$ cat config.mk
export PLATFORM = ihp-sg13g2
export DESIGN_NAME = bob_resolve_ctrl
export DESIGN_NICKNAME = d
export VERILOG_FILES = /design/src/rtl/bob_resolve_ctrl.sv
export SDC_FILE = /design/constraint.sdc
export NUM_CORES = 1
export LEC_CHECK = 0
export ABC_CLOCK_PERIOD_IN_PS = 3700
export BUFFER_PORTS_ARGS = -buffer_cell sg13g2_buf_2
export CAP_MARGIN = 10
export CORE_ASPECT_RATIO = 1.1
export CORE_MARGIN = 20
export CORE_UTILIZATION = 45
export DETAILED_ROUTE_END_ITERATION = 8
export GPL_TIMING_DRIVEN = 0
export PLACE_DENSITY = 0.68
export SLEW_MARGIN = 40
export SYNTH_ARGS = -nofsm -noshare
export SYNTH_HDL_FRONTEND = slang
export SYNTH_SLANG_ARGS = --single-unit
export TNS_END_PERCENT = 50
$ cat constraint.sdc
create_clock -name clock -period 3.7 [get_ports clock]
set_input_delay 0.185 -clock clock [delete_from_list [all_inputs] [get_ports clock]]
set_output_delay 0.185 -clock clock [all_outputs]
set_load 0.02 [all_outputs]
$ cat src/rtl/bob_resolve_ctrl.sv
// bob_resolve_ctrl
// Sequences the Branch Ordering Buffer at branch resolution. Each resolved
// branch pops the oldest BOB entry. One cycle later the controller issues a
// predictor update. On a mispredict it also issues a fetch redirect, the
// recovery history/RAS state and a FLUSH_CYCLES-long flush that clears the BOB.
//
// Ports
//   clock, reset        : clock, synchronous active-high reset
//   ext_flush_i         : external flush, aborts any in-flight resolution
//   br_*_i / br_ready_o : resolution handshake from the execute branch unit
//   bob_*_i / bob_re_o  : BOB head entry and pop strobe
//   bob_flush_o         : BOB clear (same as flush_o)
//   upd_*_o             : predictor-table update pulse and payload
//   flush_o             : pipeline flush
//   redirect_*_o        : fetch redirect pulse and target
//   rst_*_o             : recovered BHR / local history / RAS pointer
//   err_o               : sticky error, resolution seen with an empty BOB
//   br_cnt_o, mis_cnt_o : resolved-branch and mispredict counters
module bob_resolve_ctrl #(
  parameter int unsigned FLUSH_CYCLES = 2,
  parameter int unsigned INST_BYTES   = 4
) (
  input  logic        clock,
  input  logic        reset,
  input  logic        ext_flush_i,
  input  logic        br_valid_i,
  input  logic        br_taken_i,
  input  logic [63:0] br_target_i,
  output logic        br_ready_o,
  input  logic        bob_valid_i,
  input  logic [63:0] bob_pc_i,
  input  logic        bob_brdir_i,
  input  logic        bob_ch_we_i,
  input  logic        bob_ch_dir_i,
  input  logic [9:0]  bob_lochist_i,
  input  logic [11:0] bob_bhr_i,
  input  logic [3:0]  bob_rasptr_i,
  output logic        bob_re_o,
  output logic        bob_flush_o,
  output logic        upd_valid_o,
  output logic [63:0] upd_pc_o,
  output logic        upd_taken_o,
  output logic [9:0]  upd_lochist_o,
  output logic [11:0] upd_bhr_o,
  output logic        upd_ch_we_o,
  output logic        upd_ch_dir_o,
  output logic        flush_o,
  output logic        redirect_valid_o,
  output logic [63:0] redirect_pc_o,
  output logic [11:0] rst_bhr_o,
  output logic [9:0]  rst_lochist_o,
  output logic [3:0]  rst_rasptr_o,
  output logic        err_o,
  output logic [31:0] br_cnt_o,
  output logic [31:0] mis_cnt_o
);

  typedef enum logic [1:0] {IDLE, CHECK, RECOVER} state_t;

  // The CHECK cycle itself is the first flush cycle, so RECOVER covers the rest.
  localparam logic [3:0] FLUSH_LOAD = 4'(FLUSH_CYCLES - 1);

  state_t      state, state_nxt;
  logic [3:0]  flush_cnt, flush_cnt_nxt;

  logic [63:0] pc_p1, target_p1;
  logic        taken_p1, brdir_p1, ch_we_p1, ch_dir_p1;
  logic [9:0]  lochist_p1;
  logic [11:0] bhr_p1;
  logic [3:0]  rasptr_p1;

  logic        accept, err_set, check_live, mis;
  logic [63:0] fix_pc;
  logic [11:0] fix_bhr;
  logic [9:0]  fix_lochist;

  function automatic logic [63:0] fallthrough_pc(input logic [63:0] pc);
    return pc + 64'(INST_BYTES);
  endfunction

  // Recovery state is a pure function of the captured entry. The entry cannot
  // change during RECOVER, so these stay stable for the whole flush.
  assign mis         = taken_p1 ^ brdir_p1;
  assign fix_pc      = taken_p1 ? target_p1 : fallthrough_pc(pc_p1);
  assign fix_bhr     = {bhr_p1[10:0], taken_p1};
  assign fix_lochist = {lochist_p1[8:0], taken_p1};
  assign bob_flush_o = flush_o;

  always_comb begin
    state_nxt        = state;
    flush_cnt_nxt    = flush_cnt;
    accept           = 1'b0;
    err_set          = 1'b0;
    check_live       = 1'b0;
    br_ready_o       = 1'b0;
    bob_re_o         = 1'b0;
    upd_valid_o      = 1'b0;
    upd_pc_o         = '0;
    upd_taken_o      = 1'b0;
    upd_lochist_o    = '0;
    upd_bhr_o        = '0;
    upd_ch_we_o      = 1'b0;
    upd_ch_dir_o     = 1'b0;
    flush_o          = 1'b0;
    redirect_valid_o = 1'b0;
    redirect_pc_o    = '0;
    rst_bhr_o        = '0;
    rst_lochist_o    = '0;
    rst_rasptr_o     = '0;

    case (state)
      IDLE: begin
        br_ready_o = 1'b1;
        if (!ext_flush_i && br_valid_i) begin
          if (bob_valid_i) begin
            accept    = 1'b1;
            bob_re_o  = 1'b1;
            state_nxt = CHECK;
          end else begin
            err_set = 1'b1;
          end
        end
      end

      CHECK: begin
        state_nxt = IDLE;
        if (!ext_flush_i) begin
          check_live    = 1'b1;
          upd_valid_o   = 1'b1;
          upd_pc_o      = pc_p1;
          upd_taken_o   = taken_p1;
          upd_lochist_o = lochist_p1;
          upd_bhr_o     = bhr_p1;
          upd_ch_we_o   = ch_we_p1;
          upd_ch_dir_o  = ch_dir_p1;
          if (mis) begin
            flush_o          = 1'b1;
            redirect_valid_o = 1'b1;
            redirect_pc_o    = fix_pc;
            rst_bhr_o        = fix_bhr;
            rst_lochist_o    = fix_lochist;
            rst_rasptr_o     = rasptr_p1;
            if (FLUSH_CYCLES > 1) begin
              state_nxt     = RECOVER;
              flush_cnt_nxt = FLUSH_LOAD;
            end
          end
        end
      end

      RECOVER: begin
        flush_o       = 1'b1;
        redirect_pc_o = fix_pc;
        rst_bhr_o     = fix_bhr;
        rst_lochist_o = fix_lochist;
        rst_rasptr_o  = rasptr_p1;
        flush_cnt_nxt = flush_cnt - 4'd1;
        if (ext_flush_i || flush_cnt == 4'd1) begin
          state_nxt = IDLE;
        end
      end

      default: state_nxt = IDLE;
    endcase
  end

  // stage p0 -> p1: capture the popped entry, update status and counters
  always_ff @(posedge clock) begin
    if (reset) begin
      state      <= IDLE;
      flush_cnt  <= '0;
      err_o      <= 1'b0;
      br_cnt_o   <= '0;
      mis_cnt_o  <= '0;
      pc_p1      <= '0;
      target_p1  <= '0;
      taken_p1   <= 1'b0;
      brdir_p1   <= 1'b0;
      ch_we_p1   <= 1'b0;
      ch_dir_p1  <= 1'b0;
      lochist_p1 <= '0;
      bhr_p1     <= '0;
      rasptr_p1  <= '0;
    end else begin
      state     <= state_nxt;
      flush_cnt <= flush_cnt_nxt;
      if (err_set) begin
        err_o <= 1'b1;
      end
      if (check_live) begin
        br_cnt_o <= br_cnt_o + 32'd1;
        if (mis) begin
          mis_cnt_o <= mis_cnt_o + 32'd1;
        end
      end
      if (ext_flush_i) begin
        pc_p1      <= '0;
        target_p1  <= '0;
        taken_p1   <= 1'b0;
        brdir_p1   <= 1'b0;
        ch_we_p1   <= 1'b0;
        ch_dir_p1  <= 1'b0;
        lochist_p1 <= '0;
        bhr_p1     <= '0;
        rasptr_p1  <= '0;
      end else if (accept) begin
        pc_p1      <= bob_pc_i;
        target_p1  <= br_target_i;
        taken_p1   <= br_taken_i;
        brdir_p1   <= bob_brdir_i;
        ch_we_p1   <= bob_ch_we_i;
        ch_dir_p1  <= bob_ch_dir_i;
        lochist_p1 <= bob_lochist_i;
        bhr_p1     <= bob_bhr_i;
        rasptr_p1  <= bob_rasptr_i;
      end
    end
  end

endmodule

==> metrics, run 1 <==
hold path cells=3; Peak VDD IR=9.84 mV; pin slew with the least headroom to its limit=0.474 ns; CP Launch Type=register; cts repair resizes=0; initial core utilization=46.3%; post-route minimum period=2.67 ns; TritonCTS clock tree=done; gr usage total=13.2%; CTS root buffer=buf_8; clk buf depth=3; Reg clk slew, reported paths=0.03 ns; Max-Cap Viols=0; hold-fix buffers at CTS=0; worst skew pair latency=0.30 ns; Setup Viol. Count Final=0; xor and xnor area share after synthesis=3.74%; CTS Sinks=229; max-fanout violation count=0; Crit-path slowest cell=buf_1; RSZ-0062 raised after global routing=no; Antenna diodes=0; I/O pin count=413; ANT nets after route=0; DR vias=14,300; H-tree level count=3; Post-CTS Setup Inserts=0; sequential-to-total area share from yosys stat=45.9%; CP Max Fanout=8; CP Class=register to primary output; Min-Delay Path Class=primary input to register; 1st-pass router iterations=4; f_max=0.375 GHz; Metal4 wire len=3610 um; largest net degree at the start of global routing=9; WP data required=3.51 ns; synth unique cells=33; Critical Path, Cell by Cell=or2_1, buf_4, buf_1, nor2_1, buf_1, buf_1, buf_1, buf_1, buf_1, and2_1, buf_2; post-synthesis simple-gate area fraction=30.5%; Final Max Slew Viols=0; Area growth, synth to finish=32.4%; GRT overflow=0; Post-Syn Instances=1,667; Worst Skew=0.00612 ns; drt via density=5.79; die width=262 um; top sig layer=Metal5; final period utilization=72.1%; Tapcell Cnt=0; Remaining DRCs=0; DP HPWL=64,200 um; row cnt=63; die area=74,600 um^2; core region area=52,800 um^2; Synth Register Bits=229; Iteration-0 DRC Markers=974; Avg WL per Cell=31.4 um; Worst setup EP type=primary output; worst slack, placed=1.25 ns; Metal3 WL=34,600 um; antenna violations before repair=0; synthesized cell area=24,400 um^2; Avg Cell Area, Syn=14.7 um^2; largest family of logic cells by synthesized area=simple AND/OR/NAND/NOR gates; cell depth of the worst flop-to-flop path=13; LEAKAGE=1420 nW; Buffers on Ports=412; vias in the first global route=14,000; die height=284 um; pwr dens=182 nW/um^2; post-synthesis compound-gate area fraction=12.5%; Most common cell on crit path=buf_1; Yosys warnings=1; worst path arrival time=2.48 ns; final design utilization=61.3%; Setup TNS Final=0 ns; max incr delay on CP=0.35 ns; post-route cell area=32,400 um^2; Hold Vio Cnt, Final=0; status=completed; post-synthesis mux area share=0.445%; WL Metal2=39,000 um; share of cells above drive strength 1=20.9%; worst relative slew slack=81.1%; placed cell area=30,700 um^2; final WL=77,200 um; first-pass GRT wire length=110,000 um; Placer Congestion=0.626; nets=2,625; Final Worst Setup Slack=1.03 ns; total CTS buffers=38; # fillers=2,953
-- routing by layer --
layer / up-vias / track usage, %
Metal5: - / 0
Metal4: 4 / 0.713
Metal2: 6643 / 32.5
Metal3: 459 / 20.8
Metal1: 7160 / -
-- synthesized netlist by cell type --
cell	number	area share, %
nand2_1	362	11
a21oi_1	233	8.6
dfrbpq_1	229	46
and2_1	121	4.5
buf_1	113	3.4
nor2_1	80	2.4
o21ai_1	79	2.9
nor3_1	47	1.7
nand4_1	46	2.0
and4_1	37	2.2
xor2_1	35	2.1
buf_2	34	1.3
nand3_1	34	1.3
or3_1	31	1.6
xnor2_1	28	1.7
inv_1	27	0.60
or2_1	26	0.96
nor4_1	14	0.62
a221oi_1	13	0.77
nand2b_1	12	0.45
and3_1	10	0.52
buf_4	10	0.59
nor2b_1	9	0.33
or4_1	9	0.53
buf_8	7	0.68
mux2_1	6	0.45
nor4_2	5	0.45
a21o_1	3	0.16
buf_16	2	0.37
inv_2	2	0.059
nand3b_1	1	0.052
nor3_2	1	0.067
tiehi	1	0.030
-- layout make-up --
type / instances / area, um^2 / share of cell area [%]
tie cells: 229 / 1660 / 5.14
flip-flops and latches: 229 / 11200 / 34.7
plain buffers: 166 / 1530 / 4.73
inverters: 29 / 161 / 0.499
repair buffers: 527 / 4570 / 14.1
clock buffers: 42 / 1690 / 5.21
multi-input cells: 1242 / 11500 / 35.6
-- registers in the layout (all words and copies together), names as in the netlist --
register / count
mis_cnt_o: 32
ch_dir_p1: 1
pc_p1: 64
rasptr_p1: 4
br_cnt_o: 32
taken_p1: 1
ch_we_p1: 1
lochist_p1: 10
target_p1: 64
err_o: 1
bhr_p1: 12
flush_cnt: 4
state: 2
brdir_p1: 1
-- metrics by stage --
stage | power, mW | hold slack (ns) | std cells
finish | 5.88 | 0.0587 | 2464
global route | 6.00 | 0.0275 | 2464
CTS | 5.88 | 0.0325 | 2464
detailed placement | 3.66 | 0.289 | 2422
global placement | 3.64 | 0.285 | 2307
floorplan | 3.53 | 0.275 | 1895
-- cells in the final DEF, fill, tap and decap left out, types with 3 or more instances in the layout --
cell type  instances
a21o_1             3
xor2_1            35
and4_1            37
dfrbpq_1         229
nor3_1            47
nand2_1          362
nand2b_1          12
xnor2_1           28
or2_1             26
buf_16            34
nand4_1           46
nor2_1            80
buf_2            446
and3_1            10
buf_4             10
inv_1             27
a21oi_1          233
nor2b_1            9
nor4_2             5
o21ai_1           79
nor4_1            14
tiehi            229
buf_8             17
or3_1             31
or4_1              9
buf_1            228
and2_1           121
a221oi_1          13
mux2_1             6
nand3_1           34
-- worst paths after layout --
| kind | start | end | slack, ns |
|---|---|---|---|
| setup / recovery | state[1] | upd_pc_o[37] | 1.03 |
| hold / removal | br_target_i[10] | target_p1[10] | 0.06 |
| setup reg to reg | state[0] | pc_p1[22] | 1.41 |
| hold reg to reg | target_p1[52] | target_p1[52] | 0.29 |
-- report_power, final --
part           internal [mW]  total, mW  switching (mW)
logic                 0.0867      0.241           0.154
registers               3.38       3.39          0.0111
clock network           1.45       2.24           0.788
total                   4.92       5.88           0.953
-- worst max-delay path: cells and delay by family, from the launching register on --
kind                   cells  cell delay [ns]
AND/OR/NAND/NOR            3             0.34
buffers and inverters      8             1.65
flip-flops                 1             0.20
-- cell families (layout without fill, tap and decap cells) --
logic type	Yosys count	in the layout
DFF	229	229
xor gates and xnor gates	63	63
AOI/OAI and AO/OA	328	328
other	1	229
and+or+nand+nor	845	845
buffers and inverters	195	764
muxes	6	6
No activity file was read; power rests on OpenSTA's default activity.
==> run 2: changes to the inputs <==
- ABC_AREA: unset -> 1
- ABC_CLOCK_PERIOD_IN_PS: 3700 -> 2770
- PLACE_DENSITY: 0.68 -> 0.7
- clock period: 3.7 -> 2.77 ns (I/O delays scaled with it)
==> metrics, run 2 <==
status=complete, but fails checks; violations in the final reports=setup timing; Top FF cell, synth=dfrbpq_1; synthesized cell area=22,400 um^2 (-8.4%); worst relative slew slack=82.2% (+1.1 points); Reg2Reg Setup Slack=0.02 ns (-1.39 ns); Final Max Slew Viols=0 (unchanged); CP endpoint=redirect_pc_o[62]; sequential-to-total area share from yosys stat=50.1% (+4.2 points); Placer Congestion=0.632 (+0.99%); TritonCTS clock tree=done; nets=2,617 (-0.30%); clk buf depth=3 (unchanged); H-tree level count=3 (unchanged); Avg WL per Cell=28.0 um (-11%); LEAKAGE=1240 nW (-13%); Final Worst Setup Slack=-0.497 ns (-1.53 ns); Remaining DRCs=0 (unchanged); DP HPWL=55,500 um (-14%); Antenna diodes=0 (unchanged); pwr dens=250 nW/um^2 (+37%); antenna violations before repair=0 (unchanged); Tapcell Cnt=0 (unchanged); final period utilization=118%; final design utilization=64.6% (+3.3 points); first-pass GRT wire length=101,000 um (-8.3%); Hold Vio Cnt, Final=0 (unchanged); top cells by area, synth=dfrbpq_1 50%, a21oi_1 9.3%, o21ai_1 8.2%, nor2_1 6.7%, inv_1 5.6%; core region area=48,900 um^2 (-7.4%); CP Class=register to primary output; DR vias=13,600 (-4.9%); die width=253 um (-3.6%); Yosys top cell area share=50.1% (+4.2 points); Peak VDD IR=8.72 mV (-11%); Max-Cap Viols=0 (unchanged); crit path from=pc_p1[3]; die area=69,200 um^2 (-7.2%); Setup TNS Final=-8.96 ns (-8.96 ns); row cnt=61 (-3.2%); final WL=68,800 um (-11%); total CTS buffers=38 (unchanged); drt via density=5.52 (-4.6%); GRT overflow=0 (unchanged); Largest regs=pc_p1 x64, target_p1 x64; Area growth, synth to finish=41.1%; worst path arrival time=3.13 ns (+0.65 ns); synth cell count leaders=229 x a21oi_1, 229 x dfrbpq_1, 229 x inv_1; vias in the first global route=13,500 (-4.0%); Post-Syn Instances=1,558 (-6.5%); largest net degree at the start of global routing=9 (unchanged); Buffers on Ports=411 (-0.24%); share of cells above drive strength 1=24.0% (+3.1 points); RSZ-0062 raised after global routing=yes; most common cell after layout, fill and taps aside=buf_2; I/O pin count=413 (unchanged); initial core utilization=45.8% (-0.51 points); hold-fix buffers at CTS=0 (unchanged); synth unique cells=34 (+3.0%); CTS Sinks=229 (unchanged); Synth Register Bits=229 (unchanged); gr usage total=12.8% (-0.39 points); die height=274 um (-3.7%); Setup Viol. Count Final=32 (+32); Min-Delay Path Class=primary input to register; post-route minimum period=3.27 ns; Worst Skew=0.00818 ns (+0.00206 ns); Iteration-0 DRC Markers=842 (-14%); most frequent cells in the layout=408 x buf_2, 299 x buf_1, 229 x tiehi; Yosys warnings=1 (unchanged); worst r2r src=state[0]; Reg clk slew, reported paths=0.03 ns (about the same); Worst setup EP type=primary output; WP data required=2.63 ns (-0.88 ns); max-fanout violation count=0 (unchanged); Crit Reg-Reg Endpoint=br_cnt_o[27]; cell depth of the worst flop-to-flop path=26 (+13); leading area contributor after synthesis=dfrbpq_1; Avg Cell Area, Syn=14.4 um^2 (-2.0%); pin slew with the least headroom to its limit=0.447 ns (-0.0270 ns); 1st-pass router iterations=4 (unchanged); ANT nets after route=0 (unchanged); CP Launch Type=register; worst skew pair latency=0.29 ns (about the same); Tot Pwr=7.89 mW (+34%); CP Max Fanout=4 (-4); f_max=0.306 GHz; CTS root buffer=buf_8
run 2: cell types whose count changed in the layout (fill, tap and decap cells not counted), moves of 38 or more:
cell     previous run  this run
nor2_1             80       195
buf_1             228       299
inv_1              27       224
and2_1            121         4
o21ai_1            79       203
buf_2             446       408
nand2_1           362        78
run 2: worst min path at each step:
stage | start | end | slack (ns) | cells past startpoint
after floorplan | target_p1[0] | target_p1[0] | 0.27 | 2
after global placement | target_p1[1] | target_p1[1] | 0.28 | 2
after detailed placement | target_p1[2] | target_p1[2] | 0.28 | 2
after CTS | bob_bhr_i[1] | bhr_p1[1] | 0.02 | 3
after global routing | bob_pc_i[37] | pc_p1[37] | 0.02 | 3
final | bob_pc_i[37] | pc_p1[37] | 0.05 | 3
run 2: report_power, final:
part | total (mW) | switching [mW] | internal, mW
logic | 0.356 | 0.231 | 0.124
registers | 4.56 | 0.0158 | 4.55
clock network | 2.97 | 1.03 | 1.94
total | 7.89 | 1.28 | 6.61
run 2: layout make-up:
cell class	instances	area (um^2)
Buffer	102	811
Sequential cell	229	11200
Timing Repair Buffer	628	5570
Fill cell	2635	17300
Tie cell	229	1660
Inverter	237	1330
Clock buffer	42	1690
Multi-Input combinational cell	989	9310
run 2: cell families (layout without fill, tap and decap cells):
family                 after synthesis  after routing  share of synthesized area (%)
AND/OR/NAND/NOR                    482            482                           18.1
AO/OA/AOI/OAI                      466            466                           19.6
buffers and inverters              339           1009                           9.53
flip-flops                         229            229                           50.1
XOR/XNOR                            41             41                           2.66
other                                1            229                         0.0324
run 2: worst max-delay path, cell delays in order, from the launching register on:
cell      delay [ns]
dfrbpq_2        0.19
nand3_1         0.15
nor2_2          0.10
nand3_1         0.13
nor2_2          0.10
nand2_2         0.08
nor2_2          0.09
nand3_1         0.12
nor2_2          0.10
nand2_2         0.08
nor2_2          0.10
nand3_1         0.12
buf_2           0.11
nor4_2          0.16
nand4_1         0.15
buf_1           0.11
nor3_2          0.16
nand3_1         0.12
buf_4           0.12
nor3_2          0.10
nand2_1         0.08
xnor2_1         0.12
a21oi_2         0.13
buf_8           0.12
run 2: metal layers:
metal,global-route usage (%),wire [um]
Metal2,31.6,34400
Metal3,20.6,31400
Metal4,0.118,3050
Metal5,0,9
run 2: timing repair:
item / 4_1_cts / 5_1_grt
setup buffers: 147 / 38
pin swaps: 21 / 29
resized for setup: 45 / 56
setup endpoints to repair: 73 / 58
cloned: 0 / 0
run 2: stage by stage:
stage / area, um^2 / setup WS (ns) / hold WS (ns) / instances
4_1_cts: 31500 / -0.417 / 0.0244 / 2485
3_5_place_dp: 28500 / -0.624 / 0.280 / 2296
6_report: 31600 / -0.497 / 0.0497 / 2456
2_1_floorplan: 24000 / 0.246 / 0.266 / 1786
5_1_grt: 31600 / -0.716 / 0.0221 / 2456
3_3_place_gp: 27800 / -0.602 / 0.276 / 2197
==> run 3: changes to the inputs <==
- CORE_UTILIZATION: 45 -> 46
- PLACE_DENSITY: 0.7 -> 0.71
==> metrics, run 3 (synthesis gave the netlist of run 2 again) <==
status=complete, but fails checks; violations in the final reports=setup timing; CP Class=register to primary output; share of cells above drive strength 1=24.2% (+0.24 points); clk buf depth=3 (unchanged); H-tree level count=3 (unchanged); Worst setup EP type=primary output; final WL=70,800 um (+2.9%); worst path arrival time=3.17 ns (+0.04 ns); core region area=47,600 um^2 (-2.8%); die area=68,000 um^2 (-1.8%); Worst Skew=0.0103 ns (+0.00209 ns); Area growth, synth to finish=42.3%; pwr dens=248 nW/um^2 (-0.78%); largest net degree at the start of global routing=11 (+2); CP Max Fanout=3 (-1); CP Launch Type=register; 1st-pass router iterations=5 (+1); LEAKAGE=1170 nW (-6.2%); pin slew with the least headroom to its limit=0.412 ns (-0.0350 ns); antenna violations before repair=0 (unchanged); Tot Pwr=7.89 mW (about the same); Remaining DRCs=0 (unchanged); WP data required=2.63 ns (about the same); Crit-path slowest cell=dfrbpq_1; ANT nets after route=0 (unchanged); max incr delay on CP=0.19 ns (about the same); Max-Cap Viols=0 (unchanged); placed cells=2,295 (-0.044%); row cnt=60 (-1.6%); DR vias=13,900 (+2.1%); f_max=0.303 GHz (-1.1%); I/O pin count=413 (unchanged); Iteration-0 DRC Markers=966 (+15%); Metal3 WL=31,300 um (-0.17%); worst relative slew slack=83.6% (+1.4 points); Largest regs=pc_p1 x64, target_p1 x64; Peak VDD IR=5.76 mV (-34%); total CTS buffers=38 (unchanged); Setup TNS Final=-13.17 ns (-4.21 ns); drt via density=5.59 (+1.3%); Avg WL per Cell=28.6 um (+2.1%); TritonCTS clock tree=done; DP HPWL=55,400 um (about the same); Buffers on Ports=411 (unchanged); gr usage total=13.6% (+0.86 points); CTS Sinks=229 (unchanged); Hold Vio Cnt, Final=0 (unchanged); initial core utilization=47.1% (+1.3 points); Metal4 wire len=3880 um (+27%); post-route minimum period=3.30 ns (+0.0371 ns); max-fanout violation count=0 (unchanged); final period utilization=119% (+1.3 points); WL Metal2=35,600 um (+3.3%); vias in the first global route=13,800 (+2.5%); Setup Viol. Count Final=43 (+34%); worst skew pair latency=0.30 ns (about the same); most common cell after layout, fill and taps aside=buf_2; nets=2,638 (+0.80%); RSZ-0062 raised after global routing=yes; Tapcell Cnt=0 (unchanged); die height=271 um (-0.93%); GRT overflow=0 (unchanged); most frequent cells in the layout=413 x buf_2, 312 x buf_1, 229 x tiehi; top sig layer=Metal5; CTS root buffer=buf_8; Antenna diodes=0 (unchanged); Min-Delay Path Class=primary input to register; Final Worst Setup Slack=-0.534 ns (-0.0371 ns); worst slack, placed=-0.631 ns (-0.00708 ns); die width=250 um (-0.92%); Final Max Slew Viols=0 (unchanged); Finished Layout Cells=2,477 (+0.86%); Most common cell on crit path=buf_1; Placer Congestion=0.622 (-1.7%); first-pass GRT wire length=104,000 um (+3.1%); Reg clk slew, reported paths=0.03 ns (about the same)
-- run 3: final cells by class --
type                       count  area (um^2)
buffer                       102          811
clock buffer                  42         1690
fill                        2427        15700
inverter                     237         1330
multi-input combinational    989         9340
sequential                   229        11200
tie                          229         1660
timing repair buffer         649         5820
-- run 3: metal layers --
layer	track usage [%]	vias to the layer above
Metal5	0	-
Metal4	0.713	12
Metal3	21.2	596
Metal2	34.1	6330
Metal1	-	6920
-- run 3: report_power, final --
group	internal, mW	total, mW	switching, mW
combinational	0.126	0.361	0.235
clock	1.94	2.97	1.03
sequential	4.55	4.56	0.0162
-- run 3: worst paths after layout --
path | from | end | slack (ns) | depth (start not counted)
max | pc_p1[3] | redirect_pc_o[28] | -0.53 | 32
min | br_target_i[34] | target_p1[34] | 0.05 | 3
max reg2reg | state[0] | mis_cnt_o[26] | 0.01 | 29
min reg2reg | target_p1[37] | target_p1[37] | 0.29 | 2
-- run 3: what timing repair did --
action / 4_1_cts / 5_1_grt
setup buffers: 184 / 45
pin swaps: 33 / 36
hold endpoints to repair: 0 / 2
endpoints found under the setup margin: 86 / 63
hold buffers: 0 / 2
resized for setup: 69 / 45
-- run 3: critical path: cells and delay by family (launching register included) --
kind	cells	cell delay (ns)
buffers and inverters	16	1.23
flip-flops	1	0.19
AND/OR/NAND/NOR	14	1.32
AO/OA/AOI/OAI	2	0.13
-- run 3: metrics by stage --
stage               util (%)  hold slack, ns  instance area, um^2
floorplan                  -           0.266                24000
global placement        58.4           0.277                27800
detailed placement      59.9           0.278                28500
CTS                     67.0          0.0207                31900
global route            67.0         0.00163                31900
finish                  67.0          0.0485                31900
